**src/rtl/mem_stage_access.sv**
```systemverilog
// Memory-stage access controller: dmem req/ack handshake, upstream stall, branch/jal redirect, MEM/WB register.
// Optional access timeout is built when MEM_TIMEOUT_EN is defined.
//
// state  | meaning
// IDLE   | no access pending; non-memory ops flow straight to MEM/WB
// ACCESS | request held on dmem until ack (or timeout)
// DONE   | access finished; MEM/WB loads the instruction, EX/MEM advances
module mem_stage_access #(
  parameter int TIMEOUT = 16
) (
  input  logic        clk,
  input  logic        reset,
  input  logic        EXMEM_Branch,
  input  logic        EXMEM_MemRead,
  input  logic        EXMEM_MemWrite,
  input  logic        EXMEM_MemtoReg,
  input  logic        EXMEM_RegWrite,
  input  logic        EXMEM_Jal,
  input  logic        EXMEM_Zero,
  input  logic [4:0]  EXMEM_RD,
  input  logic [63:0] EXMEM_Adder2Out,
  input  logic [63:0] EXMEM_Result,
  input  logic [63:0] EXMEM_WriteData,
  input  logic [63:0] EXMEM_adder_out1,
  output logic        dmem_req,
  output logic        dmem_we,
  output logic [63:0] dmem_addr,
  output logic [63:0] dmem_wdata,
  input  logic        dmem_ack,
  input  logic [63:0] dmem_rdata,
  output logic        mem_stall,
  output logic        PCSrc,
  output logic [63:0] Branch_Target,
  output logic        MEMWB_RegWrite,
  output logic        MEMWB_MemtoReg,
  output logic        MEMWB_Jal,
  output logic [4:0]  MEMWB_RD,
  output logic [63:0] MEMWB_ReadData,
  output logic [63:0] MEMWB_Result,
  output logic [63:0] MEMWB_adder_out1,
  output logic        timeout_err
);

  typedef enum logic [1:0] {IDLE, ACCESS, DONE} state_t;

  state_t      state, state_nxt;
  logic        memop;
  logic        abort;
  logic        timed_out;
  logic        wb_load;
  logic [63:0] wb_rdata_nxt;
  logic [63:0] addr_q, wdata_q, rdata_q;
  logic        we_q;

  assign memop         = EXMEM_MemRead | EXMEM_MemWrite;
  assign dmem_req      = (state == ACCESS);
  assign dmem_we       = we_q;
  assign dmem_addr     = addr_q;
  assign dmem_wdata    = wdata_q;
  assign mem_stall     = (state == ACCESS) | ((state == IDLE) & memop);
  assign PCSrc         = (EXMEM_Branch & EXMEM_Zero) | EXMEM_Jal;
  assign Branch_Target = EXMEM_Adder2Out;

`ifdef MEM_TIMEOUT_EN
  localparam int CW = (TIMEOUT > 1) ? $clog2(TIMEOUT + 1) : 1;

  logic [CW-1:0] to_cnt;
  logic          to_hit;
  logic          to_done_q;
  logic          to_err_q;

  // an ack arriving on the limit cycle takes priority over the abort
  assign to_hit      = (state == ACCESS) && !dmem_ack && (to_cnt == CW'(TIMEOUT - 1));
  assign abort       = to_hit;
  assign timed_out   = to_done_q;
  assign timeout_err = to_err_q;

  always_ff @(posedge clk or negedge reset) begin
    if (!reset) begin
      to_cnt    <= '0;
      to_done_q <= 1'b0;
      to_err_q  <= 1'b0;
    end else begin
      if (state == IDLE && memop)
        to_cnt <= '0;
      else if (state == ACCESS && !dmem_ack)
        to_cnt <= to_cnt + 1'b1;
      if (state == ACCESS)
        to_done_q <= to_hit;
      if (to_hit)
        to_err_q <= 1'b1;
    end
  end
`else
  assign abort       = 1'b0;
  assign timed_out   = 1'b0;
  assign timeout_err = 1'b0;
`endif

  always_ff @(posedge clk or negedge reset) begin
    if (!reset) state <= IDLE;
    else        state <= state_nxt;
  end

  always_comb begin
    state_nxt = state;
    case (state)
      IDLE:    if (memop) state_nxt = ACCESS;
      ACCESS:  if (dmem_ack || abort) state_nxt = DONE;
      DONE:    state_nxt = IDLE;
      default: state_nxt = IDLE;
    endcase
  end

  always_comb begin
    wb_load      = ((state == IDLE) && !memop) || ((state == DONE) && !timed_out);
    wb_rdata_nxt = (state == DONE) ? rdata_q : 64'd0;
  end

  always_ff @(posedge clk or negedge reset) begin
    if (!reset) begin
      addr_q  <= '0;
      wdata_q <= '0;
      we_q    <= 1'b0;
      rdata_q <= '0;
    end else begin
      if (state == IDLE && memop) begin
        addr_q  <= EXMEM_Result;
        wdata_q <= EXMEM_WriteData;
        we_q    <= EXMEM_MemWrite;
      end
      // stores report zero read data
      if (state == ACCESS && dmem_ack)
        rdata_q <= we_q ? 64'd0 : dmem_rdata;
    end
  end

  always_ff @(posedge clk or negedge reset) begin
    if (!reset) begin
      MEMWB_RegWrite   <= 1'b0;
      MEMWB_MemtoReg   <= 1'b0;
      MEMWB_Jal        <= 1'b0;
      MEMWB_RD         <= '0;
      MEMWB_ReadData   <= '0;
      MEMWB_Result     <= '0;
      MEMWB_adder_out1 <= '0;
    end else if (wb_load) begin
      MEMWB_RegWrite   <= EXMEM_RegWrite;
      MEMWB_MemtoReg   <= EXMEM_MemtoReg;
      MEMWB_Jal        <= EXMEM_Jal;
      MEMWB_RD         <= EXMEM_RD;
      MEMWB_ReadData   <= wb_rdata_nxt;
      MEMWB_Result     <= EXMEM_Result;
      MEMWB_adder_out1 <= EXMEM_adder_out1;
    end else begin
      MEMWB_RegWrite   <= 1'b0;
      MEMWB_MemtoReg   <= 1'b0;
      MEMWB_Jal        <= 1'b0;
      MEMWB_RD         <= '0;
      MEMWB_ReadData   <= '0;
      MEMWB_Result     <= '0;
      MEMWB_adder_out1 <= '0;
    end
  end

endmodule

```
**config.mk**
```make
export PLATFORM = asap7
export DESIGN_NAME = mem_stage_access
export DESIGN_NICKNAME = d
export VERILOG_FILES = /design/src/rtl/mem_stage_access.sv
export SDC_FILE = /design/constraint.sdc
export NUM_CORES = 1
export LEC_CHECK = 0
export ABC_CLOCK_PERIOD_IN_PS = 425
export BUFFER_PORTS_ARGS = -buffer_cell BUFx2_ASAP7_75t_R
export CORE_MARGIN = 1
export CORE_UTILIZATION = 45
export CORNER = WC
export DETAILED_ROUTE_END_ITERATION = 8
export GPL_TIMING_DRIVEN = 0
export PLACE_DENSITY = 0.75
export SLEW_MARGIN = 20
export SYNTH_ARGS = -nofsm -noshare
export SYNTH_HDL_FRONTEND = slang
export SYNTH_SLANG_ARGS = --single-unit
export TNS_END_PERCENT = 20
```
**constraint.sdc**
```tcl
# times in ps, capacitances in fF
create_clock -name clk -period 425 [get_ports clk]
set_input_delay 21.25 -clock clk [delete_from_list [all_inputs] [get_ports clk]]
set_output_delay 21.25 -clock clk [all_outputs]
set_load 5 [all_outputs]
```
# ---- Word-level counts from Yosys, hierarchy flattened
# Cells that the tools add are included.
dict set report op_classes {
  n_eq_ne 4
  n_mux 12
  bitwise 5
  n_reduce_logical 7
}
# operator count
set op_table {}
lappend op_table {{$mux W64} 5}
lappend op_table {{$mux W5} 1}
lappend op_table {{$mux W2} 2}
lappend op_table {{$pmux W2 S2} 1}
lappend op_table {{$logic_and A1 B1 Y1} 3}
lappend op_table {{$mux W1} 3}
lappend op_table {{$or A1 B1 Y1} 3}
lappend op_table {{$and A1 B1 Y1} 2}
lappend op_table {{$eq A2 B1 Y1 const B} 1}
lappend op_table {{$eq A2 B2 Y1 const B} 1}
lappend op_table {{$logic_not A2 Y1} 1}
lappend op_table {{$ne A2 B1 Y1 const B} 1}
lappend op_table {{$ne A2 B2 Y1 const B} 1}
lappend op_table {{$reduce_and A2 Y1} 1}
lappend op_table {{$logic_not A1 Y1} 1}
lappend op_table {{$logic_or A1 B1 Y1} 1}
dict set report word_totals {
  ff_bits 395
  in_bits 335
  out_inout_bits 397
}

# ---- Depth between registers and ports, before layout
# Gate-level depths: netlist (run 1).
dict set report logic_depth {
  ltp_word 5
  depth_mapped 7
}

# ---- Worst setup path before layout (run 1)
# No wires, ideal clock.
dict set report synth_path {
  path_type {register to register}
  start {register state[1]}
  end {register addr_q[0] (netlist: dmem_addr[0])}
  t_arrival_ps 322.8
  t_required_ps 391.1
  setup_slack_ps 68.3
  stages_incl_launch_ff 8
  path_cell_list {DFFASRHQNx1 BUFx3 OA211x2 BUFx6f BUFx12f BUFx12f NOR2x1 AO21x2}
}
dict set report synth_between {
  elab_chain_cells 2
}
# item line_no
set synth_rtl {}
lappend synth_rtl {{start: declaration} 46} ;# state_t state, state_nxt;
lappend synth_rtl {{start signal: assignment} 102} ;# else state <= state_nxt;
lappend synth_rtl {{$logic_not A2 Y1} 127} ;# if (state == IDLE && memop) begin
lappend synth_rtl {{$logic_and A1 B1 Y1} 127}
lappend synth_rtl {{end signal: assignment} 128} ;# addr_q <= EXMEM_Result;
lappend synth_rtl {{end: declaration} 52} ;# logic [63:0] addr_q, wdata_q, rdata_q;
# Every way passes these cells.
# A chain may end at the register's enable or synchronous reset.

# ---- Final worst setup path (run 1)
dict set report layout_path {
  start {register state[1]}
  end {register MEMWB_adder_out1[36]}
}
dict set report layout_between {
  elab_chain_cells 4
  word_cells_on_any_way 5
  classes_between {1 x eq/ne; 1 x mux; 3 x reduce/logical}
}
# item line_no
set layout_rtl {}
lappend layout_rtl {{$logic_not A2 Y1} 116} ;# wb_load = ((state == IDLE) && !memop) || ((state == DONE) && !timed_out);
lappend layout_rtl {{$logic_and A1 B1 Y1} 116}
lappend layout_rtl {{$logic_or A1 B1 Y1 *} 116}
lappend layout_rtl {{$mux W64 *} 147} ;# end else if (wb_load) begin
lappend layout_rtl {{end signal: assignment} 154} ;# MEMWB_adder_out1 <= EXMEM_adder_out1;
lappend layout_rtl {{end: declaration} 40} ;# output logic [63:0] MEMWB_adder_out1,
# Every way passes the cells marked *; elsewhere a longest branch is shown, timed or not.

==> flow_summary.ini, run 1 <==
[timing]
rsz0062_at_grt = true
tns_ps = 0
setup_viol = 0
maxSlewViolCount = 0
worstMarginPinSlew_ps = 204
finClkSkew_ps = 11.0
period_share_pct = 98.9
fmax_mhz = 2380
final.min_clock_period_ps = 420
hold_viol_final = 0
setup_ws_ps = 4.79
fin_hold_ws_ps = 0.765
relSlewSlack_pct = 36.3

[critical_path]
reg2regPathDepth = 5
rrSetupSlack_ps = 5
crit_path_end_kind = flip-flop
path_delay_family = buffers and inverters
slowest_stage = DFFASRHQNx1
critPathKind = flip-flop to flip-flop
critPathBufInv = 3
critPathMaxStageDelay_ps = 92
worst-path-max-fanout = 10
arrival_ps = 512
crit_chain = BUFx6f, OAI21x1, BUFx3, BUFx2, AND3x1
rr_endpoint = MEMWB_adder_out1[36]
worstSetupStartpointType = flip-flop
rr_startpoint = state[1]
cp.required_ps = 516

[route]
dr_wl_m3_um = 4820
m4_length_um = 1700
drcViolationCount = 0
drt_first_pass_iters = 4
vias = 25500
wl_m2_um = 2300
vias_per_cell = 6.65
detail-route-antenna-nets = 0
drt-total-wl_um = 9520
wl_per_cell_um = 2.48
detail_route.iter0.violations = 566

[floorplanning]
core_area_um2 = 528
rows = 85
die_w_um = 25.0
die_h_um = 25.0
num_io_pins = 732
floorplan.initialDensity_pct = 45.2
dieArea_um2 = 627

[outcome]
status = completed

[synthesis]
synth_compound_area_share_pct = 7.95
yosys.area_share.simple_pct = 15.3
synth_cell_types = 21
synth_ff_type = DFFASRHQNx1
synth_area_um2 = 239
async_flop_share_pct = 100
synth_top_cell_area_share_pct = 62.7
synth_warnings = 1
synth_fa_ha_area_share_pct = 0
synth-seq-cells = 395
synth_area_leader_cell = DFFASRHQNx1
synth-seq-area-share_pct = 62.7
synth_xor_area_share_pct = 0
postSynthCellCount = 1567
synth_comb_area_leader = simple AND/OR/NAND/NOR gates
yosys-top-cells-area = DFFASRHQNx1 (63%), AND3x1 (7.4%), INVx1 (7.3%), AO21x2 (4.7%), NOR2x1 (4.6%)
syn_avg_cell_area_um2 = 0.152

[power]
irDropWorstVdd_uv = 4640
fin_total_pwr_mw = 3.56
p_per_area_mw_per_mm2 = 9010
leakagePower_nw = 4250

[layout]
drive_gt1_share_pct = 54.5
syn_to_final_growth_pct = 65.6
final_util_pct = 74.9
nets = 3989
fin_area_um2 = 395
fin_cells = 3839
n_antenna_cell = 0

[global_routing]
grt_max_degree = 58
grtUsageTotal_pct = 14.6
grt_pass1_vias = 21200
grt_pass1_wl_um = 11600
grt-ovfl-total = 0

[min_path]
hold_class = input pin to flip-flop
min_from = EXMEM_Result[9]
worstHoldEndpoint = dmem_addr[9]
hold_depth = 5

[clock_tree]
clk_latency_ps = 131
cts_buffer_depth = 3
htree_num_levels = 1
path_clk_slew_ps = 30
cts_tree = done
cts_sinks = 395
cts_made_buffers = 23
cts-root-buf = BUFx8

[placed_design]
portBuffers = 666
place_ws_ps = 5.89
hpwl_um = 5340
placedCellCount = 2805
gp_congestion = 0.606
placed_cell_area_um2 = 313

[run]
drv_cap = 0
-- placed cells by master (no fill, tap or decap), drive strengths merged --
cell type / instances
NAND2: 2
OR3: 2
OA211: 2
CKINVDC: 1
AND3: 201
AND5: 64
OA21: 2
INV: 407
NOR2: 126
DFFASRHQN: 395
BUF: 1876
OAI21: 1
TIEHI: 395
TIELO: 1
AO21: 191
AND2: 2
AO32: 1
-- layer usage --
metal | GRT usage, % | share of wire, % | up-vias
M3 | 31.0 | 51 | 3384
M1 | - | - | 8510
M7 | 0 | 0.042 | -
M2 | 29.2 | 24 | 12900
M6 | 0 | 0.011 | 2
M4 | 7.04 | 18 | 705
M5 | 4.47 | 7.3 | 6
-- worst min-delay path, cell delays in order --
cell,delay [ps]
BUFx2,23
BUFx2,28
BUFx2,27
BUFx2,28
AO21x2,37
-- synth_stat cells (2+ instances only) --
library cell,count
INVx1,400
DFFASRHQNx1,395
OA211x2,2
AND3x1,201
NAND2x1,2
BUFx3,16
BUFx2,140
BUFx4f,4
AND2x2,2
BUFx6f,4
BUFx12f,12
AO21x1,81
OR3x1,2
OA21x2,2
AND5x1,64
NOR2x1,126
AO21x2,110
-- final cells by class --
class,instances,area [um2]
sequential,395,150
timing repair buffer,1670,125
clock inverter,8,0.977
fill,1771,133
tie,396,17.3
buffer,174,16.0
clock buffer,32,8.27
inverter,400,17.5
tap,170,4.96
multi-input combinational,594,55.6
-- where the power goes --
part | leakage (nW) | switching, mW | internal (mW) | total, mW
Clock | 190 | 0.307 | 0.327 | 0.634
Sequential | 818 | 0.154 | 1.06 | 1.21
Combinational | 3250 | 1.00 | 0.712 | 1.72
-- registers in the layout, indices dropped and copies added, names as in the netlist --
name and flops:
rdata_q 64, state 2, dmem_wdata 64, MEMWB_Result 64, MEMWB_RD 5, MEMWB_MemtoReg 1
MEMWB_adder_out1 64, dmem_we 1, MEMWB_ReadData 64, MEMWB_RegWrite 1, MEMWB_Jal 1, dmem_addr 64
-- cell families after synthesis --
| logic type | Yosys count |
|---|---|
| buffers and inverters | 576 |
| and+or+nand+nor | 397 |
| AOI/OAI and AO/OA | 197 |
| other | 2 |
| DFF | 395 |
-- worst max path at each step --
stage	startpoint	endpoint	slack (ps)	depth (start not counted)
final	state[1]	MEMWB_adder_out1[36]	5	5
after CTS	state[0]	mem_stall	2	6
after global routing	state[1]	MEMWB_adder_out1[39]	-7	5
after detailed placement	state[1]	MEMWB_adder_out1[23]	6	5
after floorplan	state[1]	dmem_addr[0]	68	7
after global placement	reset	MEMWB_ReadData[26]	-843	1
-- what timing repair did --
action | 4_1_cts | 5_1_grt
hold buffers | 570 | 421
pin swaps | 0 | 1
gates cloned | 0 | 3
setup buffers | 2 | 0
endpoints found under the setup margin | 2 | 150
hold endpoints to repair | 472 | 221
(Power assumes the default switching activity.)
==> run 2, diff against run 1 <==
--- a/config.mk
+++ b/config.mk
@@ -13,6 +13,7 @@
 export DETAILED_ROUTE_END_ITERATION = 8
 export GPL_TIMING_DRIVEN = 0
 export PLACE_DENSITY = 0.75
+export RECOVER_POWER = 25
 export SLEW_MARGIN = 20
 export SYNTH_ARGS = -nofsm -noshare
 export SYNTH_HDL_FRONTEND = slang
==> run 2 against run 1 <==
Compared with the run above:
- final cell count is the same
- utilization hardly changed
- largest cell class unchanged
- critical endpoint unchanged
- routed wire length about the same
- highest routed layer unchanged
==> flow_summary.ini, run 2 (same netlist as run 1, synthesis figures left out) <==
[timing]
finClkSkew_ps = 11.0
period_share_pct = 98.9
hold_viol_final = 0
setup_viol = 0
final.min_clock_period_ps = 420
relSlewSlack_pct = 35.9
fin_hold_ws_ps = 2.65
maxSlewViolCount = 0
tns_ps = 0
worstMarginPinSlew_ps = 205
rsz0062_at_grt = true
fmax_mhz = 2380

[route]
drcViolationCount = 0
vias = 25400
detail_route.iter0.violations = 558
vias_per_cell = 6.62
detail-route-antenna-nets = 0
drt_first_pass_iters = 4
drt-total-wl_um = 9520
wl_per_cell_um = 2.48

[layout]
final_cell_mix = BUFx2 (1795), INVx1 (399), DFFASRHQNx1 (395), TIEHIx1 (395), AND3x1 (201)
syn_to_final_growth_pct = 65.6
fin_cells = 3839
fillers = 1773
final_common_cell = BUFx2
drive_gt1_share_pct = 54.5
n_antenna_cell = 0
nets = 3989

[clock_tree]
cts_sinks = 395
cts_tree = done
cts_buffer_depth = 3
cts-root-buf = BUFx8
cts_made_buffers = 23
clk_latency_ps = 131
path_clk_slew_ps = 28
htree_num_levels = 1

[placed_design]
portBuffers = 666
gp_congestion = 0.606
hpwl_um = 5340
placedCellCount = 2805

[min_path]
hold_class = input pin to flip-flop

[global_routing]
grtUsageTotal_pct = 14.6
grt_max_degree = 58
grt_pass1_wl_um = 11600
use_m2_pct = 29.2
m3_usage_pct = 31.0
grt-busiest-layer = M3
grt_pass1_vias = 21200
grt_use_m4_pct = 7.04
grt-ovfl-total = 0

[power]
fin_total_pwr_mw = 3.56
leakagePower_nw = 4250
p_per_area_mw_per_mm2 = 9010
irDropWorstVdd_uv = 4650

[critical_path]
slowest_stage = DFFASRHQNx1
worst-path-max-fanout = 10
cp.required_ps = 516
critPathBufInv = 3
crit_path_end_kind = flip-flop
arrival_ps = 512
worstSetupStartpointType = flip-flop
critPathMaxStageDelay_ps = 92
crit_chain = BUFx6f, OAI21x1, BUFx3, BUFx2, AND3x1
path_delay_family = buffers and inverters
critPathKind = flip-flop to flip-flop

[floorplanning]
die_h_um = 25.0
rows = 85
floorplan.initialDensity_pct = 45.2
die_w_um = 25.0
dieArea_um2 = 627
core_area_um2 = 528
num_io_pins = 732

[run]
drv_cap = 0

[outcome]
status = completed
-- run 2: report_power, final --
group	switching (mW)	total (mW)	internal [mW]
clock network	0.307	0.634	0.327
logic	1.00	1.72	0.712
registers	0.154	1.21	1.06
total	1.46	3.56	2.09
-- run 2: final timing paths --
path                                       from                   end  slack, ps  depth (start not counted)
worst max-delay path                   state[1]  MEMWB_adder_out1[36]          5                          5
worst min-delay path            EXMEM_Result[9]          dmem_addr[9]          3                          5
worst max register to register         state[1]  MEMWB_adder_out1[36]          5                          5
worst min register to register      rdata_q[60]    MEMWB_ReadData[60]         84                          2
max in group asynchronous                 reset    MEMWB_ReadData[15]         47                         10
min in group asynchronous                 reset         dmem_addr[29]         16                          6
-- run 2: cell type report --
class | count | area (um2) | share of cell area (%)
Clock buffer | 32 | 8.27 | 2.09
Sequential cell | 395 | 150 | 37.9
Tie cell | 396 | 17.3 | 4.38
Inverter | 400 | 17.5 | 4.43
Buffer | 174 | 16.0 | 4.05
Clock inverter | 8 | 0.977 | 0.247
Tap cell | 170 | 4.96 | 1.25
Multi-Input combinational cell | 594 | 55.6 | 14.1
Timing Repair Buffer | 1670 | 125 | 31.6
-- run 2: layer usage --
| layer | vias up | wire length, um |
|---|---|---|
| M6 | 2 | 1 |
| M1 | 8510 | - |
| M7 | - | 4 |
| M2 | 12900 | 2290 |
| M4 | 703 | 1710 |
| M3 | 3357 | 4820 |
| M5 | 6 | 698 |
-- run 2: metrics by stage --
step           util (%)  setup WS (ps)  area, um2
3_3_place_gp       58.6           -843        309
5_1_grt            74.9          -7.46        395
2_1_floorplan         -           68.3        256
4_1_cts            68.9           2.03        364
3_5_place_dp       59.2           5.89        313
6_report           74.9           4.59        395
-- run 2: tightest hold or removal path, delay by kind of cell --
| kind | cells | cell delay (ps) |
|---|---|---|
| AOI/OAI and AO/OA | 1 | 37 |
| buffers and inverters | 4 | 106 |
-- run 2: what timing repair did --
item,CTS,global route
cloned,0,3
hold buffers,570,421
endpoints found under the setup margin,2,150
hold endpoints to repair,472,221
setup buffers,2,0
pin swaps,0,1
==> run 3, diff against run 2 <==
--- a/config.mk
+++ b/config.mk
@@ -6,13 +6,13 @@
 export NUM_CORES = 1
 export LEC_CHECK = 0
 export ABC_CLOCK_PERIOD_IN_PS = 425
-export BUFFER_PORTS_ARGS = -buffer_cell BUFx2_ASAP7_75t_R
-export CORE_MARGIN = 1
+export BUFFER_PORTS_ARGS = -buffer_cell BUFx3_ASAP7_75t_R
+export CORE_MARGIN = 1.2
 export CORE_UTILIZATION = 45
 export CORNER = WC
 export DETAILED_ROUTE_END_ITERATION = 8
 export GPL_TIMING_DRIVEN = 0
-export PLACE_DENSITY = 0.75
+export PLACE_DENSITY = 0.73
 export RECOVER_POWER = 25
 export SLEW_MARGIN = 20
 export SYNTH_ARGS = -nofsm -noshare
==> run 3 against run 2 <==
Compared with the run above:
- sequential cell count unchanged
- die area increased by 3.2%
- the run now ends with max-slew violations unresolved
- via count decreased by 1.4%
- final cell count increased by 0.31%
- final area increased by 2.2%
- critical endpoint is now MEMWB_adder_out1[37]
- critical path depth unchanged
- setup slack improved by 1.2 ps
- sequential share of layout area decreased by 0.82 points
- maximum frequency increased by 0.28%
==> flow_summary.ini, run 3 (same netlist as run 1, synthesis figures left out) <==
[run]
drv_cap = 0

[timing]
rsz0062_at_grt = true
final.min_clock_period_ps = 419
tns_ps = 0
worstMarginPinSlew_ps = 495
fin_hold_ws_ps = 5.36
relSlewSlack_pct = -54.7
hold_viol_final = 0
finClkSkew_ps = 13.9
setup_viol = 0
fmax_mhz = 2390
maxSlewViolCount = 69
period_share_pct = 98.6

[clock_tree]
clk_latency_ps = 133
cts_made_buffers = 23
htree_num_levels = 1
cts_tree = done
cts-root-buf = BUFx8
path_clk_slew_ps = 26
cts_sinks = 395
cts_buffer_depth = 3

[global_routing]
grtUsageTotal_pct = 14.4
grt-ovfl-total = 0
grt_max_degree = 82
grt_pass1_vias = 20700
grt_pass1_wl_um = 11800

[outcome]
status = finished with violations
violations = max-slew violations

[layout]
final_cell_mix = BUFx2 (1216), BUFx3 (614), INVx1 (399), DFFASRHQNx1 (395), TIEHIx1 (395)
drive_gt1_share_pct = 54.7
nets = 4003
final_common_cell = BUFx2
final_util_pct = 77.6
n_antenna_cell = 0
syn_to_final_growth_pct = 69.2
fin_area_um2 = 404

[critical_path]
worst-path-max-fanout = 10
reg2regPathDepth = 5
crit_path_end_kind = flip-flop
worstSetupStartpointType = flip-flop
critPathKind = flip-flop to flip-flop
cp.required_ps = 520
arrival_ps = 514

[route]
wl_m2_um = 2420
vias = 25100
detail-route-antenna-nets = 0
m4_length_um = 1690
drt-total-wl_um = 9540
dr_wl_m3_um = 4770
wl_per_cell_um = 2.48
vias_per_cell = 6.51
drt_first_pass_iters = 4
detail_route.iter0.violations = 495
drcViolationCount = 0

[power]
fin_total_pwr_mw = 3.64
irDropWorstVdd_uv = 4210
leakagePower_nw = 4600
p_per_area_mw_per_mm2 = 9000

[floorplanning]
die_h_um = 25.4
floorplan.initialDensity_pct = 45.9
rows = 84
core_area_um2 = 521
dieArea_um2 = 647
num_io_pins = 732
die_w_um = 25.4

[placed_design]
hpwl_um = 5670
gp_congestion = 0.612
placed_cell_area_um2 = 322
portBuffers = 666

[min_path]
hold_depth = 5
hold_class = input pin to flip-flop
## run 3: changes by cell type in the layout (fill, tap and decap cells not counted), sizes merged
cell,delta
BUF,+17
INV,-3
## run 3: worst paths after layout
check	start	endpoint	slack [ps]
max	state[1]	MEMWB_adder_out1[37]	6
min	EXMEM_Result[19]	dmem_addr[19]	5
max reg2reg	state[1]	MEMWB_adder_out1[37]	6
min reg2reg	rdata_q[4]	MEMWB_ReadData[4]	84
max in group asynchronous	reset	rdata_q[29]	13
min in group asynchronous	reset	MEMWB_Result[26]	19
## run 3: per-stage QoR
| step | worst slack [ps] | instances |
|---|---|---|
| final | 5.78 | 3851 |
| after global routing | -7.97 | 3851 |
| after CTS | 0.348 | 3411 |
| after detailed placement | 6.77 | 2801 |
| after global placement | -443 | 2795 |
| after floorplan | 68.3 | 1961 |
## run 3: cell type report
cell class,count,area (um2)
Inverter,400,17.5
Timing Repair Buffer,1684,133
Buffer,174,15.8
Fill cell,1882,117
Clock buffer,35,8.85
Tap cell,168,4.90
Tie cell,396,17.3
Clock inverter,5,0.714
Sequential cell,395,150
Multi-Input combinational cell,594,55.6
## run 3: critical path, cell delays in order (launching register included)
cell and delay, ps:
DFFASRHQNx1 93, BUFx6f 42, OAI21x1 54, BUFx3 77, BUFx2 59, AND3x1 52
## run 3: what timing repair did
| action | in CTS | in global routing |
|---|---|---|
| hold buffers | 569 | 439 |
| cloned | 0 | 1 |
| endpoints found under the hold margin | 472 | 217 |
| pin swaps | 0 | 1 |
| setup buffers | 2 | 1 |
| endpoints found under the setup margin | 2 | 133 |
## run 3: power breakdown
| group | leakage [nW] | total (mW) | switching, mW | internal (mW) |
|---|---|---|---|---|
| sequential | 818 | 1.21 | 0.149 | 1.06 |
| clock | 196 | 0.650 | 0.305 | 0.345 |
| combinational | 3590 | 1.78 | 0.997 | 0.780 |
| total | 4600 | 3.64 | 1.45 | 2.18 |
## run 3: routing by layer
metal | vias up | GRT usage [%] | part of all wire, %
M7 | - | 0 | 0
M6 | 2 | 0 | 0.021
M5 | 4 | 5.01 | 6.9
M4 | 623 | 8.12 | 18
M3 | 2975 | 29.6 | 50
M2 | 12900 | 28.3 | 25
M1 | 8538 | - | -
